<file path="src/rtl/icache_dm_refill_if.sv">
// Fetch-side and memory-side signal bundle for the direct-mapped instruction cache.
// The master modport is the cache; the slave modport is the fetch stage plus memory bus.
interface icache_dm_refill_if #(
    parameter int ADDR_WIDTH = 64
);
    logic [ADDR_WIDTH-1:0] PC;
    logic                  fetch_valid;
    logic                  flush;
    logic                  icache_r;
    logic [31:0]           instruction;
    logic                  mem_req;
    logic [ADDR_WIDTH-1:0] mem_addr;
    logic                  mem_gnt;
    logic                  mem_rvalid;
    logic [31:0]           mem_rdata;

    modport master (
        input  PC, fetch_valid, flush, mem_gnt, mem_rvalid, mem_rdata,
        output icache_r, instruction, mem_req, mem_addr
    );

    modport slave (
        output PC, fetch_valid, flush, mem_gnt, mem_rvalid, mem_rdata,
        input  icache_r, instruction, mem_req, mem_addr
    );
endinterface

</file>
<file path="src/rtl/icache_dm_refill.sv">
// Direct-mapped instruction cache with combinational hits, a burst line-refill FSM,
// single-cycle flush and saturating hit/miss counters.
module icache_dm_refill #(
    parameter int ADDR_WIDTH = 64,
    parameter int NUM_LINES  = 16,
    parameter int LINE_WORDS = 4,
    parameter int CNT_WIDTH  = 32
) (
    input  logic                 CLK,
    input  logic                 reset,
    icache_dm_refill_if.master   bus,
    output logic [CNT_WIDTH-1:0] hit_count,
    output logic [CNT_WIDTH-1:0] miss_count
);
    localparam int OFF  = $clog2(LINE_WORDS * 4);
    localparam int IDX  = $clog2(NUM_LINES);
    localparam int WB   = $clog2(LINE_WORDS);
    localparam int TAGW = ADDR_WIDTH - OFF - IDX;

    typedef enum logic [1:0] {IDLE, REQ, FILL} state_t;

    state_t state, state_next;

    logic [31:0]           data_mem [NUM_LINES*LINE_WORDS];
    logic [TAGW-1:0]       tag_mem  [NUM_LINES];
    logic [NUM_LINES-1:0]  valid;
    logic [ADDR_WIDTH-1:0] line_addr;
    logic [IDX-1:0]        lidx;
    logic [WB-1:0]         beat;
    logic                  poisoned;

    logic [IDX-1:0]  pc_index;
    logic [WB-1:0]   pc_word;
    logic [TAGW-1:0] pc_tag;
    logic [1:0]      pc_unused;
    logic            hit;
    logic            start_miss;
    logic            beat_accept;
    logic            last_beat;

    assign pc_index  = bus.PC[OFF+IDX-1:OFF];
    assign pc_word   = bus.PC[OFF-1:2];
    assign pc_tag    = bus.PC[ADDR_WIDTH-1:OFF+IDX];
    assign pc_unused = bus.PC[1:0];

    assign hit         = bus.fetch_valid && (state == IDLE) && valid[pc_index]
                         && (tag_mem[pc_index] == pc_tag);
    assign start_miss  = (state == IDLE) && bus.fetch_valid && !hit && !bus.flush;
    assign beat_accept = (state == FILL) && bus.mem_rvalid;
    assign last_beat   = beat_accept && (beat == WB'(LINE_WORDS - 1));

    always_ff @(posedge CLK or negedge reset) begin
        if (!reset) begin
            state <= IDLE;
        end else begin
            state <= state_next;
        end
    end

    always_comb begin
        state_next = state;
        case (state)
            IDLE:    if (start_miss)  state_next = REQ;
            REQ:     if (bus.mem_gnt) state_next = FILL;
            FILL:    if (last_beat)   state_next = IDLE;
            default:                  state_next = IDLE;
        endcase
    end

    always_comb begin
        bus.mem_req     = (state == REQ);
        bus.mem_addr    = line_addr;
        bus.icache_r    = hit;
        bus.instruction = 32'd0;
        if (hit) begin
            bus.instruction = data_mem[{pc_index, pc_word}];
        end
    end

    // A flush that lands mid-burst poisons the line so it is written but never marked valid.
    always_ff @(posedge CLK or negedge reset) begin
        if (!reset) begin
            line_addr <= '0;
            lidx      <= '0;
            beat      <= '0;
            poisoned  <= 1'b0;
            valid     <= '0;
        end else begin
            if (start_miss) begin
                line_addr <= {bus.PC[ADDR_WIDTH-1:OFF], {OFF{1'b0}}};
                lidx      <= pc_index;
                poisoned  <= 1'b0;
            end else if (last_beat) begin
                poisoned  <= 1'b0;
            end else if (bus.flush && (state != IDLE)) begin
                poisoned  <= 1'b1;
            end

            if ((state == REQ) && bus.mem_gnt) begin
                beat <= '0;
            end else if (beat_accept) begin
                beat <= beat + 1'b1;
            end

            if (bus.flush) begin
                valid <= '0;
            end else if (last_beat && !poisoned) begin
                valid[lidx] <= 1'b1;
            end
        end
    end

    always_ff @(posedge CLK) begin
        if (beat_accept) begin
            data_mem[{lidx, beat}] <= bus.mem_rdata;
        end
        if (last_beat) begin
            tag_mem[lidx] <= line_addr[ADDR_WIDTH-1:OFF+IDX];
        end
    end

    always_ff @(posedge CLK or negedge reset) begin
        if (!reset) begin
            hit_count  <= '0;
            miss_count <= '0;
        end else begin
            if (hit && (hit_count != '1)) begin
                hit_count <= hit_count + 1'b1;
            end
            if (start_miss && (miss_count != '1)) begin
                miss_count <= miss_count + 1'b1;
            end
        end
    end
endmodule
</file>
<file path="src/flat_wrapper.sv">
// flat-port wrapper written by rule: the top's interface ports become plain ports
module icache_dm_refill_flat 
#(
    parameter int ADDR_WIDTH = 64,
    parameter int NUM_LINES  = 16,
    parameter int LINE_WORDS = 4,
    parameter int CNT_WIDTH  = 32
)
  (CLK, reset, hit_count, miss_count, bus_PC, bus_fetch_valid, bus_flush, bus_mem_gnt, bus_mem_rvalid, bus_mem_rdata, bus_icache_r, bus_instruction, bus_mem_req, bus_mem_addr);
  icache_dm_refill_if #(.ADDR_WIDTH(ADDR_WIDTH)) bus_i ();
  input  logic CLK;
  input  logic reset;
  output logic [CNT_WIDTH-1:0] hit_count;
  output logic [CNT_WIDTH-1:0] miss_count;
  input wire logic [$bits(bus_i.PC)-1:0] bus_PC;
  input wire logic [$bits(bus_i.fetch_valid)-1:0] bus_fetch_valid;
  input wire logic [$bits(bus_i.flush)-1:0] bus_flush;
  input wire logic [$bits(bus_i.mem_gnt)-1:0] bus_mem_gnt;
  input wire logic [$bits(bus_i.mem_rvalid)-1:0] bus_mem_rvalid;
  input wire logic [$bits(bus_i.mem_rdata)-1:0] bus_mem_rdata;
  output wire logic [$bits(bus_i.icache_r)-1:0] bus_icache_r;
  output wire logic [$bits(bus_i.instruction)-1:0] bus_instruction;
  output wire logic [$bits(bus_i.mem_req)-1:0] bus_mem_req;
  output wire logic [$bits(bus_i.mem_addr)-1:0] bus_mem_addr;
  assign bus_i.PC = bus_PC;
  assign bus_i.fetch_valid = bus_fetch_valid;
  assign bus_i.flush = bus_flush;
  assign bus_i.mem_gnt = bus_mem_gnt;
  assign bus_i.mem_rvalid = bus_mem_rvalid;
  assign bus_i.mem_rdata = bus_mem_rdata;
  assign bus_icache_r = bus_i.icache_r;
  assign bus_instruction = bus_i.instruction;
  assign bus_mem_req = bus_i.mem_req;
  assign bus_mem_addr = bus_i.mem_addr;
  icache_dm_refill #(.ADDR_WIDTH(ADDR_WIDTH), .NUM_LINES(NUM_LINES), .LINE_WORDS(LINE_WORDS), .CNT_WIDTH(CNT_WIDTH)) u_core (.CLK(CLK), .reset(reset), .bus(bus_i), .hit_count(hit_count), .miss_count(miss_count));
endmodule
</file>
<file path="config.mk">
export PLATFORM = asap7
export DESIGN_NAME = icache_dm_refill_flat
export DESIGN_NICKNAME = d
export VERILOG_FILES = /design/src/rtl/icache_dm_refill_if.sv /design/src/rtl/icache_dm_refill.sv /design/src/flat_wrapper.sv
export SDC_FILE = /design/constraint.sdc
export NUM_CORES = 2
export LEC_CHECK = 0
export BUFFER_PORTS_ARGS = -buffer_cell BUFx2_ASAP7_75t_R
export CORE_ASPECT_RATIO = 0.8
export CORE_UTILIZATION = 40
export CORNER = WC
export CTS_CLUSTER_DIAMETER = 25
export CTS_CLUSTER_SIZE = 30
export DETAILED_ROUTE_END_ITERATION = 7
export MAX_ROUTING_LAYER = M5
export PLACE_DENSITY = 0.56
export SLEW_MARGIN = 25
export SYNTH_ARGS = -nofsm -noshare
export SYNTH_HDL_FRONTEND = slang
export SYNTH_SLANG_ARGS = --single-unit
</file>
<file path="constraint.sdc">
# times in ps, capacitances in fF
create_clock -name CLK -period 2610 [get_ports CLK]
set_input_delay 261 -clock CLK [delete_from_list [all_inputs] [get_ports CLK]]
set_output_delay 261 -clock CLK [all_outputs]
set_load 10 [all_outputs]
</file>
==> results.md <==
* Diodes inserted at 0
* Post-CTS Setup Repair Bufs at 0
* Total track usage at 0.1558
* Vias in the first global route at 121.0k
* Skew final at 28.23 ps
* Synth cell types at 46
* Crit Path Category: input pin to output port
* Die ar. at 5517 sq um
* Setup TNS Final at 0 ps
* CP cell instances: BUFx8 > BUFx5 > BUFx6f > BUFx5 > NAND2x1 > OA211x2 > OA33x2 > NAND2x1 > OR2x2 > AND4x1 > AND5x1 > AND4x1 > NAND3x1 > BUFx6f > INVx2 > BUFx2 > AND3x1 > BUFx2
* Hold Buf Count CTS at 0
* R2R Setup Slk at 1471 ps
* Initial core utilization at 0.4010
* WL/cell at 3.470 um
* DRC Markers at 0
* Core ar. at 5210 sq um
* VDD IR-drop max at 788.3 uV
* Placed Area at 2064 sq um
* Fin crit share at 0.6938
* CP peak stage delay at 151 ps
* Hpwl dp at 34500 um
* Mapped Cells at 16.38k
* Sequential cell area at 913.4 sq um
* Fmax at 552.2 MHz
* Yosys reg bits at 3089
* Area growth from synthesis to layout at 2.184%
* Overflow after GRT at 0
* Synth cell count leaders: AO21x1, DFFHQNx1, NOR2x1
* Num rows at 239
* Worst skew pair latency at 190 ps
* Slowest stage cell, crit path: BUFx5
* Die X-Extent at 82.79 um
* FF-to-FF End: u_core.bus.mem_addr[13]
* Iter 0 DRT Violations at 3396
* Maximum fanout along the worst path at 72
* CP bufs+invs at 8
* # fillers at 25.73k
* Final Critical Period at 1811 ps
* Final Max Tran Viols at 0
* Final setup viols at 0
* Final hold violations at 0
* Vias per Instance at 8.668
* Worst slew margin at 0.07979
* Clock Path Buffers at 4
* First-pass GRT wire length at 80570 um
* CTS Buf Count at 116
* Die height at 66.64 um
* Unrepaired setup endpoints after global routing: no
* Sequential element share of the synthesized area at 0.4373
* CTS tree: built
* Post-route ant nets at 0
* Yosys top cell area share at 0.4110
* Arrival time at the worst endpoint at 1550 ps
* Post-cts sizing count at 0
* Clock-pin slew of the registers on the worst-case setup and hold paths at 28 ps
* Synth top area cells: DFFHQNx1, AO21x1, NOR2x1
* Pin count of the biggest net entering global routing at 99
* Share of cells above drive strength 1 at 0.2487
* RD Place Congestion at 0.6237
* Yosys Warn Count at 1
* Clk sinks at 3089
* Launching element type of the critical path: input pin
* H-tree depth at 3
* WL final at 57690 um
* Reg2reg path depth at 13
* Worst Max-Slew Pin Slew at 294.5 ps
* Leakage power at 28430 nW
* Cell area after layout at 2135 sq um
* Top FF cell, synth: DFFHQNx1
* Buffers on Ports at 257
* Root buffer cell: BUFx16f
* Delay-heaviest family, CP: buffers and inverters
* Number of I/O pins at 264
* Syn_area_per_cell at 0.1276 sq um
* Pwr per Cell Area at 1714 nW/um^2
* Most common cell in the netlist: AO21x1
* R2R Path Start: u_core.tag_mem[7][10]
* Hold Path Class: input pin to asynchronous set/reset pin
* Max-cap violations at 0
* Endpoint class of the critical path: output port
* Router iterations before antenna repair at 6
* Most area-hungry cell type in the Yosys netlist: DFFHQNx1
* Final nets at 15.86k
* Mapped Area at 2089 sq um
* Area of the multi-input gates at 1038 sq um
* Ys async rst share at 0.04694
* Vias at 144.1k
* WP data required at 2349 ps
* Status: finished clean
## cell usage in the layout, fill, tap and decap left out, types with 9 or more instances in the layout
| cell type | n |
|---|---|
| AND2x2 | 1157 |
| AND3x1 | 199 |
| AND4x1 | 25 |
| AND5x1 | 16 |
| AO21x1 | 4032 |
| AO221x1 | 11 |
| AO22x1 | 24 |
| AO33x2 | 19 |
| AOI211x1 | 16 |
| AOI21x1 | 19 |
| AOI22x1 | 30 |
| BUFx10 | 27 |
| BUFx12f | 17 |
| BUFx16f | 32 |
| BUFx2 | 379 |
| BUFx24 | 109 |
| BUFx3 | 124 |
| BUFx4f | 17 |
| BUFx5 | 100 |
| BUFx6f | 65 |
| DFFASRHQNx1 | 145 |
| DFFHQNx1 | 2944 |
| INVx1 | 429 |
| NAND2x1 | 1094 |
| NAND3x1 | 26 |
| NOR2x1 | 2124 |
| NOR3x1 | 10 |
| OA211x2 | 569 |
| OA21x2 | 993 |
| OA33x2 | 37 |
| OAI21x1 | 54 |
| OAI22x1 | 24 |
| OR2x2 | 187 |
| OR3x1 | 396 |
| OR4x1 | 48 |
| OR5x1 | 17 |
| TIEHIx1 | 145 |
| XNOR2x1 | 22 |
| XNOR2x2 | 46 |
| XOR2x2 | 9 |
## report_power, final
group	total, mW	internal, mW	switching [mW]
Sequential	1.88	1.68	0.188
Clock	0.713	0.358	0.353
Combinational	1.07	0.578	0.471
Total	3.66	2.62	1.01
## worst max path at each step
stage	start	endpoint	slack [ps]	cells after the start
CTS	bus_PC[4]	bus_instruction[0]	849	18
floorplan	bus_PC[4]	bus_instruction[11]	1340	15
finish	bus_PC[4]	bus_instruction[14]	799	18
global placement	bus_PC[4]	bus_instruction[0]	741	17
detailed placement	bus_PC[4]	bus_instruction[0]	845	18
global route	bus_PC[4]	bus_instruction[14]	774	18
## cell type report
| type | instances | area share |
|---|---|---|
| Clock buffer | 146 | 0.02469 |
| Clock inverter | 1 | 0.0001776 |
| Inverter | 436 | 0.009078 |
| Multi-Input combinational cell | 11226 | 0.4861 |
| Sequential cell | 3089 | 0.4279 |
| Tap cell | 839 | 0.01146 |
| Tie cell | 149 | 0.003053 |
| Timing Repair Buffer | 740 | 0.03751 |
## cells by family after synthesis
group | Yosys count | share of synthesized area
AOI/OAI and AO/OA | 5849 | 0.2664
and+or+nand+nor | 5300 | 0.2242
DFF | 3089 | 0.4373
buffers and inverters | 2059 | 0.06597
xor gates and xnor gates | 77 | 0.006065
other | 2 | 0.00004188
## sequential cells by signal, summed over array words and instances, names as in the netlist
| name | cells |
|---|---|
| u_core.valid | 16 |
| u_core.lidx | 3 |
| u_core.beat | 2 |
| u_core.bus.mem_addr | 57 |
| u_core.poisoned | 1 |
| u_core.tag_mem | 896 |
| u_core.hit_count | 32 |
| u_core.data_mem | 2048 |
| u_core.state | 2 |
| u_core.miss_count | 32 |
## metal layers
layer / up-vias / global-route usage / wire (um)
M2: 83271 / 0.3174 / 25890
M6: 0 / - / 0
M5: 0 / 0.01764 / 1329
M4: 563 / 0.02426 / 4954
M1: 53289 / - / -
M3: 6993 / 0.2264 / 25510
M7: - / - / 0
## through the flow
step | total power, mW | worst slack [ps] | util | cells | hold WS (ps)
finish | 3.658 | 799.1 | 0.4097 | 16626 | 76.83
global route | 3.761 | 774.3 | 0.4097 | 16626 | 61.88
CTS | 3.659 | 849.2 | 0.4063 | 16547 | 42.98
detailed placement | 2.974 | 845.5 | 0.3961 | 16400 | 87.10
global placement | 2.970 | 740.7 | 0.3945 | 16348 | 86.84
floorplan | 2.848 | 1340 | - | 16523 | 81.84
(Power assumes the default switching activity.)
